File: config.mk
export PLATFORM = asap7
export DESIGN_NAME = rom_sequencer
export DESIGN_NICKNAME = d
export VERILOG_FILES = /design/src/rtl/rom_seq_pkg.sv /design/src/rtl/rom_16x8.sv /design/src/rtl/rom_sequencer.sv
export SDC_FILE = /design/constraint.sdc
export NUM_CORES = 1
export LEC_CHECK = 0
export ABC_AREA = 1
export BUFFER_PORTS_ARGS = -buffer_cell BUFx4_ASAP7_75t_R
export CORE_MARGIN = 0.75
export CORE_UTILIZATION = 43
export CORNER = TC
export CTS_BUF_LIST = BUFx2_ASAP7_75t_R BUFx4_ASAP7_75t_R BUFx8_ASAP7_75t_R
export DETAILED_ROUTE_END_ITERATION = 10
export HOLD_SLACK_MARGIN = 3.0
export PLACE_DENSITY = 0.81
export REMOVE_ABC_BUFFERS = 1
export SYNTH_ARGS = -nofsm -noshare
export SYNTH_HDL_FRONTEND = slang
export SYNTH_SLANG_ARGS = --single-unit
File: constraint.sdc
# times in ps, capacitances in fF
create_clock -name clk -period 230 [get_ports clk]
set_input_delay 11.5 -clock clk [delete_from_list [all_inputs] [get_ports clk]]
set_output_delay 11.5 -clock clk [all_outputs]
set_load 2 [all_outputs]
File: src/rtl/rom_seq_pkg.sv
// rom_seq_pkg: shared widths and FSM encoding for rom_sequencer
package rom_seq_pkg;
  localparam int ADDR_W = 4;
  localparam int DATA_W = 8;
  typedef enum logic [1:0] {S_IDLE = 2'd0, S_FETCH = 2'd1, S_SEND = 2'd2} state_t;
endpackage

File: src/rtl/rom_16x8.sv
// rom_16x8: 16-entry x 8-bit asynchronous-read constant ROM
module rom_16x8 (
  input  logic [3:0] i_addr,
  output logic [7:0] o_data
);
  always_comb
    case (i_addr)
      4'd0:    o_data = 8'h1B;
      4'd1:    o_data = 8'h0D;
      4'd2:    o_data = 8'h3A;
      4'd3:    o_data = 8'h47;
      4'd4:    o_data = 8'h52;
      4'd5:    o_data = 8'h6E;
      4'd6:    o_data = 8'h71;
      4'd7:    o_data = 8'h88;
      4'd8:    o_data = 8'h93;
      4'd9:    o_data = 8'hA5;
      4'd10:   o_data = 8'hB6;
      4'd11:   o_data = 8'hC4;
      4'd12:   o_data = 8'hD9;
      4'd13:   o_data = 8'hE2;
      4'd14:   o_data = 8'hF0;
      default: o_data = 8'h1F;
    endcase
endmodule

File: src/rtl/rom_sequencer.sv
// rom_sequencer: streams a burst of ROM words over a valid/ready handshake.
// Define ROM_SEQ_CHECKSUM_EN to XOR-accumulate handshaken words on chk.
module rom_sequencer #(
  parameter int ADDR_W = rom_seq_pkg::ADDR_W,
  parameter int DATA_W = rom_seq_pkg::DATA_W
) (
  input  logic              clk,
  input  logic              rst_n,
  input  logic              start,
  input  logic [ADDR_W-1:0] start_addr,
  input  logic [ADDR_W-1:0] len,
  input  logic              abort,
  output logic [DATA_W-1:0] dout,
  output logic              dout_valid,
  input  logic              dout_ready,
  output logic              busy,
  output logic              done,
  output logic [DATA_W-1:0] chk
);
  import rom_seq_pkg::*;
  state_t            r_state;
  logic [ADDR_W-1:0] r_addr;
  logic [ADDR_W-1:0] r_cnt;
  logic [DATA_W-1:0] r_dout;
  logic              r_valid;
  logic              r_done;
  logic [DATA_W-1:0] w_rom;
  logic              w_go;
  rom_16x8 u_rom (.i_addr(r_addr), .o_data(w_rom));
  assign w_go       = (r_state == S_IDLE) && start && !abort;
  assign dout       = r_dout;
  assign dout_valid = r_valid;
  assign busy       = r_state != S_IDLE;
  assign done       = r_done;
  always_ff @(posedge clk or negedge rst_n)
    if (!rst_n) begin
      r_state <= S_IDLE;
      r_addr  <= '0;
      r_cnt   <= '0;
      r_dout  <= '0;
      r_valid <= 1'b0;
      r_done  <= 1'b0;
    end else begin
      r_done <= 1'b0;
      case (r_state)
        S_IDLE:
          if (w_go) begin
            r_addr  <= start_addr;
            r_cnt   <= len;
            r_state <= S_FETCH;
          end
        S_FETCH:
          if (abort) r_state <= S_IDLE;
          else begin
            r_dout  <= w_rom;
            r_valid <= 1'b1;
            r_state <= S_SEND;
          end
        S_SEND:
          // abort wins over a coincident handshake and never yields done
          if (abort) begin
            r_valid <= 1'b0;
            r_state <= S_IDLE;
          end else if (dout_ready) begin
            r_valid <= 1'b0;
            if (r_cnt == '0) begin
              r_done  <= 1'b1;
              r_state <= S_IDLE;
            end else begin
              r_addr  <= r_addr + 1'b1;
              r_cnt   <= r_cnt - 1'b1;
              r_state <= S_FETCH;
            end
          end
        default: r_state <= S_IDLE;
      endcase
    end
`ifdef ROM_SEQ_CHECKSUM_EN
  logic [DATA_W-1:0] r_chk;
  logic              w_hs;
  assign w_hs = (r_state == S_SEND) && r_valid && dout_ready;
  assign chk  = r_chk;
  always_ff @(posedge clk or negedge rst_n)
    if (!rst_n) r_chk <= '0;
    else if (w_go) r_chk <= '0;
    else if (w_hs) r_chk <= r_chk ^ r_dout;
`else
  assign chk = '0;
`endif
endmodule

==> impl_metrics.yaml, run 1 <==
drt:
  drt-pass1-iter-count: 2
  vias: 1439
  post-route-drc-count: 0
  top_layer: "M5"
  m3_length_um: 170
  drt_iter0_drc: 9
  vias_per_cell: 5.25
  wl_m2_um: 127
  m4_length_um: 23
  wl_um: 334
  ant_nets: 0
  wl_per_cell_um: 1.22
synth:
  synth_ff_type: "DFFASRHQNx1"
  async_reset_ff_frac: 1.00
  yosysMostFrequentCell: "INVx1"
  ys_types: 24
  netlist_instances: 158
  yosysSeqAreaShare: 0.380
  syn-cell-area_sq_um: 20.0
  synth_top_area_frac: 0.380
  synth_top_cells_by_area: "DFFASRHQNx1 38%, NAND2x1 9.6%, AO21x1 7.5%"
  avgSynthCellArea_sq_um: 0.126
  yosysTopAreaCell: "DFFASRHQNx1"
  yosys-top-cells-count: "24 x INVx1, 22 x NAND2x1, 20 x DFFASRHQNx1, 17 x AO21x1, 15 x NOR2x1"
  synth_seq_cells: 20
  yosysWarnings: 1
final_layout:
  fin_cells: 274
  areaGrowthSynthToFinish_pct: 33.4
  fin_nets: 239
  drive_gt1_frac: 0.304
  antennaDiodeCount: 0
  fillers: 278
clock_network:
  tritoncts: "done"
  clk_latency_ps: 45
  cts_max_level: 1
  cts_buffer_depth: 2
  cts.sinks: 20
  ctsRootBufferMaster: "BUFx2"
  cts_made_buffers: 3
  clkTransAtPathRegs_ps: 31
sta:
  finalHoldViolations: 0
  worst_pin_slew_ps: 85.6
  slew_viol_final: 0
  skew_ps: 4.22
  rsz0062_at_grt: "yes"
  fin_crit_ps: 226
  achievable-frequency_mhz: 4420
  setup_ws_ps: 3.87
  report.final.setup_viol: 0
  period_share: 0.983
  slew_headroom: 0.733
  whs_ps: 5.00
power_and_ir_drop:
  peakVddDrop_uv: 3700
  power.density_mw_per_mm2: 17700
  p_leak_nw: 18.8
worst_setup_path:
  regToRegSetupSlack_ps: 4
  critPathMaxFanout: 5
  timing.rr.end: "r_addr[1]"
  max_stage_delay_ps: 69
  path_class: "flop to flop"
  ff2ff_path_depth: 7
  worstSetupStartpointType: "flop"
  timing.rr.start: "r_state[1]"
  cp_data_required_time_ps: 259
  worstPathArrival_ps: 255
  slowest_stage: "DFFASRHQNx1"
  worstPathCellList: "BUFx3, NOR2x2, NAND2x2, NAND2x2, BUFx3, NAND3x1, NAND2x1"
  crit_path_end_kind: "flop"
floorplan:
  die_h_um: 8.31
  initial_core_util: 0.435
  core_sq_um: 45.9
  ios: 32
  die_width_um: 8.31
  rows: 25
  die_area_sq_um: 69.1
place:
  dpl_worst_slack_ps: 1.13
  portBuffers: 23
  dp_hpwl_um: 264
  dp_cells: 256
  gp_congestion: 0.499
min_path:
  worstHoldStart: "abort"
  hold_path_end: "done"
  min_path_type: "input pin to flop"
  hold_depth: 3
grt:
  grt_pass1_wl_um: 560
  grt_use_total: 0.0636
  first_global_vias: 1391
  grt_max_degree: 21
  overflow: 0
status:
  outcome: "finished, final reports clean"
job:
  cap_violations: 0
==> worst max-delay path: cells and delay by family (launching register included) <==
kind                   cells  cell delay, ps
and+or+nand+nor            5              83
DFF                        1              69
buffers and inverters      2              56
==> power by group <==
group / internal, mW / total (mW) / switching (mW)
logic: 0.131 / 0.262 / 0.131
clock network: 0.0137 / 0.0429 / 0.0292
registers: 0.141 / 0.166 / 0.0248
==> worst max-delay path by stage <==
stage                    start        end  slack [ps]  cells past startpoint
floorplan           r_state[0]  r_addr[0]         -12                      7
detailed placement  r_state[1]  r_addr[1]           1                      6
CTS                 r_state[0]  r_addr[1]           2                      7
finish              r_state[1]  r_addr[1]           4                      7
global route        r_state[1]  r_addr[2]          -5                      7
global placement    r_state[0]  r_addr[0]          10                      6
==> layout make-up <==
class / instances / area (sq um) / area share
Clock buffer: 3 / 0.219 / 0.00821
Inverter: 25 / 1.14 / 0.0427
Multi-Input combinational cell: 100 / 10.4 / 0.390
Sequential cell: 20 / 7.58 / 0.285
Tap cell: 50 / 1.46 / 0.0548
Tie cell: 28 / 1.22 / 0.0460
Timing Repair Buffer: 48 / 4.61 / 0.173
==> cells by family (layout without fill, tap and decap cells) <==
logic type,count (synthesis),after routing,share of synthesized area
and+or+nand+nor,58,58,0.288
AOI/OAI and AO/OA,38,38,0.198
buffers and inverters,36,76,0.0979
DFF,20,20,0.380
xor gates and xnor gates,4,4,0.0321
other,2,28,0.00438
==> sequential cells by signal (all words and copies together), names as in the netlist <==
name,count
r_addr,4
done,1
r_state,2
dout_valid,1
r_cnt,4
dout,8
==> cell usage in the layout (no fill, tap or decap), drive strengths merged, types with 3 or more instances in the layout <==
cell type	netlist	layout
AND2	4	4
INV	25	25
TIELO	1	8
DFFASRHQN	20	20
AOI21	6	6
AND3	3	3
TIEHI	1	20
NOR2	16	16
OR3	3	3
OAI21	11	11
NAND3	5	5
AO21	17	17
NAND2	26	26
BUF	11	51
==> per-stage QoR <==
step | area [sq um] | setup TNS [ps] | total power, mW | util
final | 26.6 | 0 | 0.471 | 0.580
after global placement | 25.1 | 0 | 0.421 | 0.546
after detailed placement | 25.1 | 0 | 0.424 | 0.546
after floorplan | 20.3 | -36.4 | 0.347 | -
after CTS | 25.9 | 0 | 0.469 | 0.563
after global routing | 26.6 | -16.1 | 0.493 | 0.580
==> what timing repair did <==
item	in CTS	in global routing
pin swaps	3	7
setup endpoints to repair	2	5
endpoints found under the hold margin	23	0
resized for setup	1	0
gates cloned	0	1
setup buffers	1	7
hold buffers	6	0
==> per-layer routing <==
| layer | up-vias | GRT usage |
|---|---|---|
| M1 | 593 | - |
| M2 | 759 | 0.138 |
| M3 | 66 | 0.134 |
| M4 | 21 | 0.0122 |
| M5 | 0 | 0.0238 |
| M6 | 0 | 0 |
| M7 | - | 0 |
(Power assumes the default switching activity.)
==> run 2: changes to the inputs <==
--- a/config.mk
+++ b/config.mk
@@ -13,7 +13,8 @@
 export CTS_BUF_LIST = BUFx2_ASAP7_75t_R BUFx4_ASAP7_75t_R BUFx8_ASAP7_75t_R
 export DETAILED_ROUTE_END_ITERATION = 10
 export HOLD_SLACK_MARGIN = 3.0
-export PLACE_DENSITY = 0.81
+export PLACE_DENSITY = 0.78
+export RECOVER_POWER = 50
 export REMOVE_ABC_BUFFERS = 1
 export SYNTH_ARGS = -nofsm -noshare
 export SYNTH_HDL_FRONTEND = slang
==> constraint.sdc (replaced) <==
# times in ps, capacitances in fF
create_clock -name clk -period 215 [get_ports clk]
set_input_delay 10.75 -clock clk [delete_from_list [all_inputs] [get_ports clk]]
set_output_delay 10.75 -clock clk [all_outputs]
set_load 2 [all_outputs]
==> run 2 against run 1 <==
The run now ends with negative setup slack unresolved. Die area is the same. Sequential cell count is the same. Via count grew 0.56%. Cell count grew 1.5%. Maximum frequency grew 0.24%. Setup slack lost 14 ps. Sequential share of layout area shrank 0.66 points. Clock skew grew 0.24 ps. Final area grew 2.4%. Power grew 12%. Sequential power grew 7%. Largest power group unchanged.
==> impl_metrics.yaml, run 2 (synthesis results as in run 1) <==
floorplan:
  die_area_sq_um: 69.1
  ios: 32
  die_h_um: 8.31
  rows: 25
  die_width_um: 8.31
  initial_core_util: 0.435
  core_sq_um: 45.9
final_layout:
  layout_commonest_cell: "INVx1"
  areaGrowthSynthToFinish_pct: 36.5
  drive_gt1_frac: 0.325
  fin_nets: 242
  fillers: 260
  final_cell_mix: "24 x INVx1, 22 x BUFx4, 20 x NAND2x1, 20 x DFFASRHQNx1, 20 x TIEHIx1"
  antennaDiodeCount: 0
  largest_reg_flops: 8
drt:
  vias_per_cell: 5.21
  wl_per_cell_um: 1.15
  post-route-drc-count: 0
  drt_iter0_drc: 19
  ant_nets: 0
  drt-pass1-iter-count: 2
  vias: 1447
  wl_um: 320
sta:
  fin_crit_ps: 226
  achievable-frequency_mhz: 4430
  worst_pin_slew_ps: 86.6
  slew_viol_final: 0
  finalHoldViolations: 0
  rsz0062_at_grt: "yes"
  report.final.setup_viol: 10
  skew_ps: 4.45
  period_share: 1.05
  setup_ws_ps: -10.6
  slew_headroom: 0.729
clock_network:
  cts_made_buffers: 3
  cts_max_level: 1
  cts_buffer_depth: 2
  clkTransAtPathRegs_ps: 34
  cts.sinks: 20
  clk_latency_ps: 46
  tritoncts: "done"
  ctsRootBufferMaster: "BUFx2"
grt:
  use_m3: 0.137
  grt_max_degree: 21
  first_global_vias: 1480
  grtUsagem4: 0.0159
  grt_busiest_layer: "M3"
  overflow: 0
  grt_pass1_wl_um: 565
  grt_use_total: 0.0643
  use_m2: 0.133
power_and_ir_drop:
  peakVddDrop_uv: 4760
  p_total_uw: 529
  p_leak_nw: 19.8
  power.density_mw_per_mm2: 19400
place:
  dp_hpwl_um: 263
  portBuffers: 23
  gp_congestion: 0.496
  dpl_worst_slack_ps: -22.2
worst_setup_path:
  worstPathArrival_ps: 256
  crit_path_end_kind: "flop"
  cp_data_required_time_ps: 245
  path_class: "flop to flop"
  worstSetupStartpointType: "flop"
  critPathMaxFanout: 4
status:
  outcome: "finished with violations"
  violations: "negative setup slack"
job:
  cap_violations: 0
min_path:
  min_path_type: "input pin to asynchronous set/reset pin"
run 2: cell types whose count changed in the layout (fill, tap and decap cells not counted), sizes merged:
cell / before / now
BUF: 51 / 55
run 2: area by class of cell:
cell class | count | area (sq um) | area share
sequential | 20 | 7.58 | 0.278
tie | 28 | 1.22 | 0.0449
tap | 50 | 1.46 | 0.0535
inverter | 25 | 1.14 | 0.0417
timing repair buffer | 51 | 4.99 | 0.183
multi-input combinational | 100 | 10.5 | 0.384
clock buffer | 4 | 0.394 | 0.0144
run 2: repair_timing:
| action | 4_1_cts | 5_1_grt |
|---|---|---|
| resized for setup | 2 | 3 |
| setup buffers | 6 | 1 |
| hold buffers | 6 | 0 |
| pin swaps | 5 | 5 |
| setup endpoints to repair | 12 | 11 |
| endpoints found under the hold margin | 23 | 0 |
run 2: critical path, cell delays in order (launching register included):
cell and delay [ps]:
DFFASRHQNx1 80, INVx1 28, BUFx3 26, OR3x2 41, NOR2x1 12, AO22x1 23
run 2: layer usage:
layer,routed length (um),vias up
M7,0,-
M6,0,0
M5,14,0
M4,26,22
M3,162,77
M2,116,748
M1,-,600
run 2: final timing paths:
| kind | start | to | slack, ps | cells past startpoint |
|---|---|---|---|---|
| hold reg to reg | dout_valid | dout_valid | 67 | 2 |
| max in group asynchronous | rst_n | done | 183 | 3 |
| hold / removal | rst_n | dout[5] | 5 | 3 |
| setup reg to reg | r_state[1] | dout[5] | -11 | 5 |
| min in group clk | start_addr[2] | r_addr[2] | 6 | 4 |
| setup / recovery | r_state[1] | dout[5] | -11 | 5 |
run 2: report_power, final:
group          switching, mW  total [mW]  internal, mW  leakage (nW)
registers             0.0262       0.177         0.151          3.40
clock network         0.0330      0.0629        0.0300         0.443
logic                  0.142       0.289         0.147          15.9
total                  0.201       0.529         0.328          19.8
run 2: metrics by stage:
step	hold WS (ps)	setup TNS [ps]	cell area [sq um]	util	instances
global placement	20.9	-49.6	25.6	0.557	261
floorplan	-10.4	-193	20.3	-	173
CTS	3.62	-51.1	27.1	0.589	277
global route	3.06	-179	27.3	0.593	278
finish	5.31	-67.5	27.3	0.593	278
detailed placement	21.4	-101	25.6	0.557	261
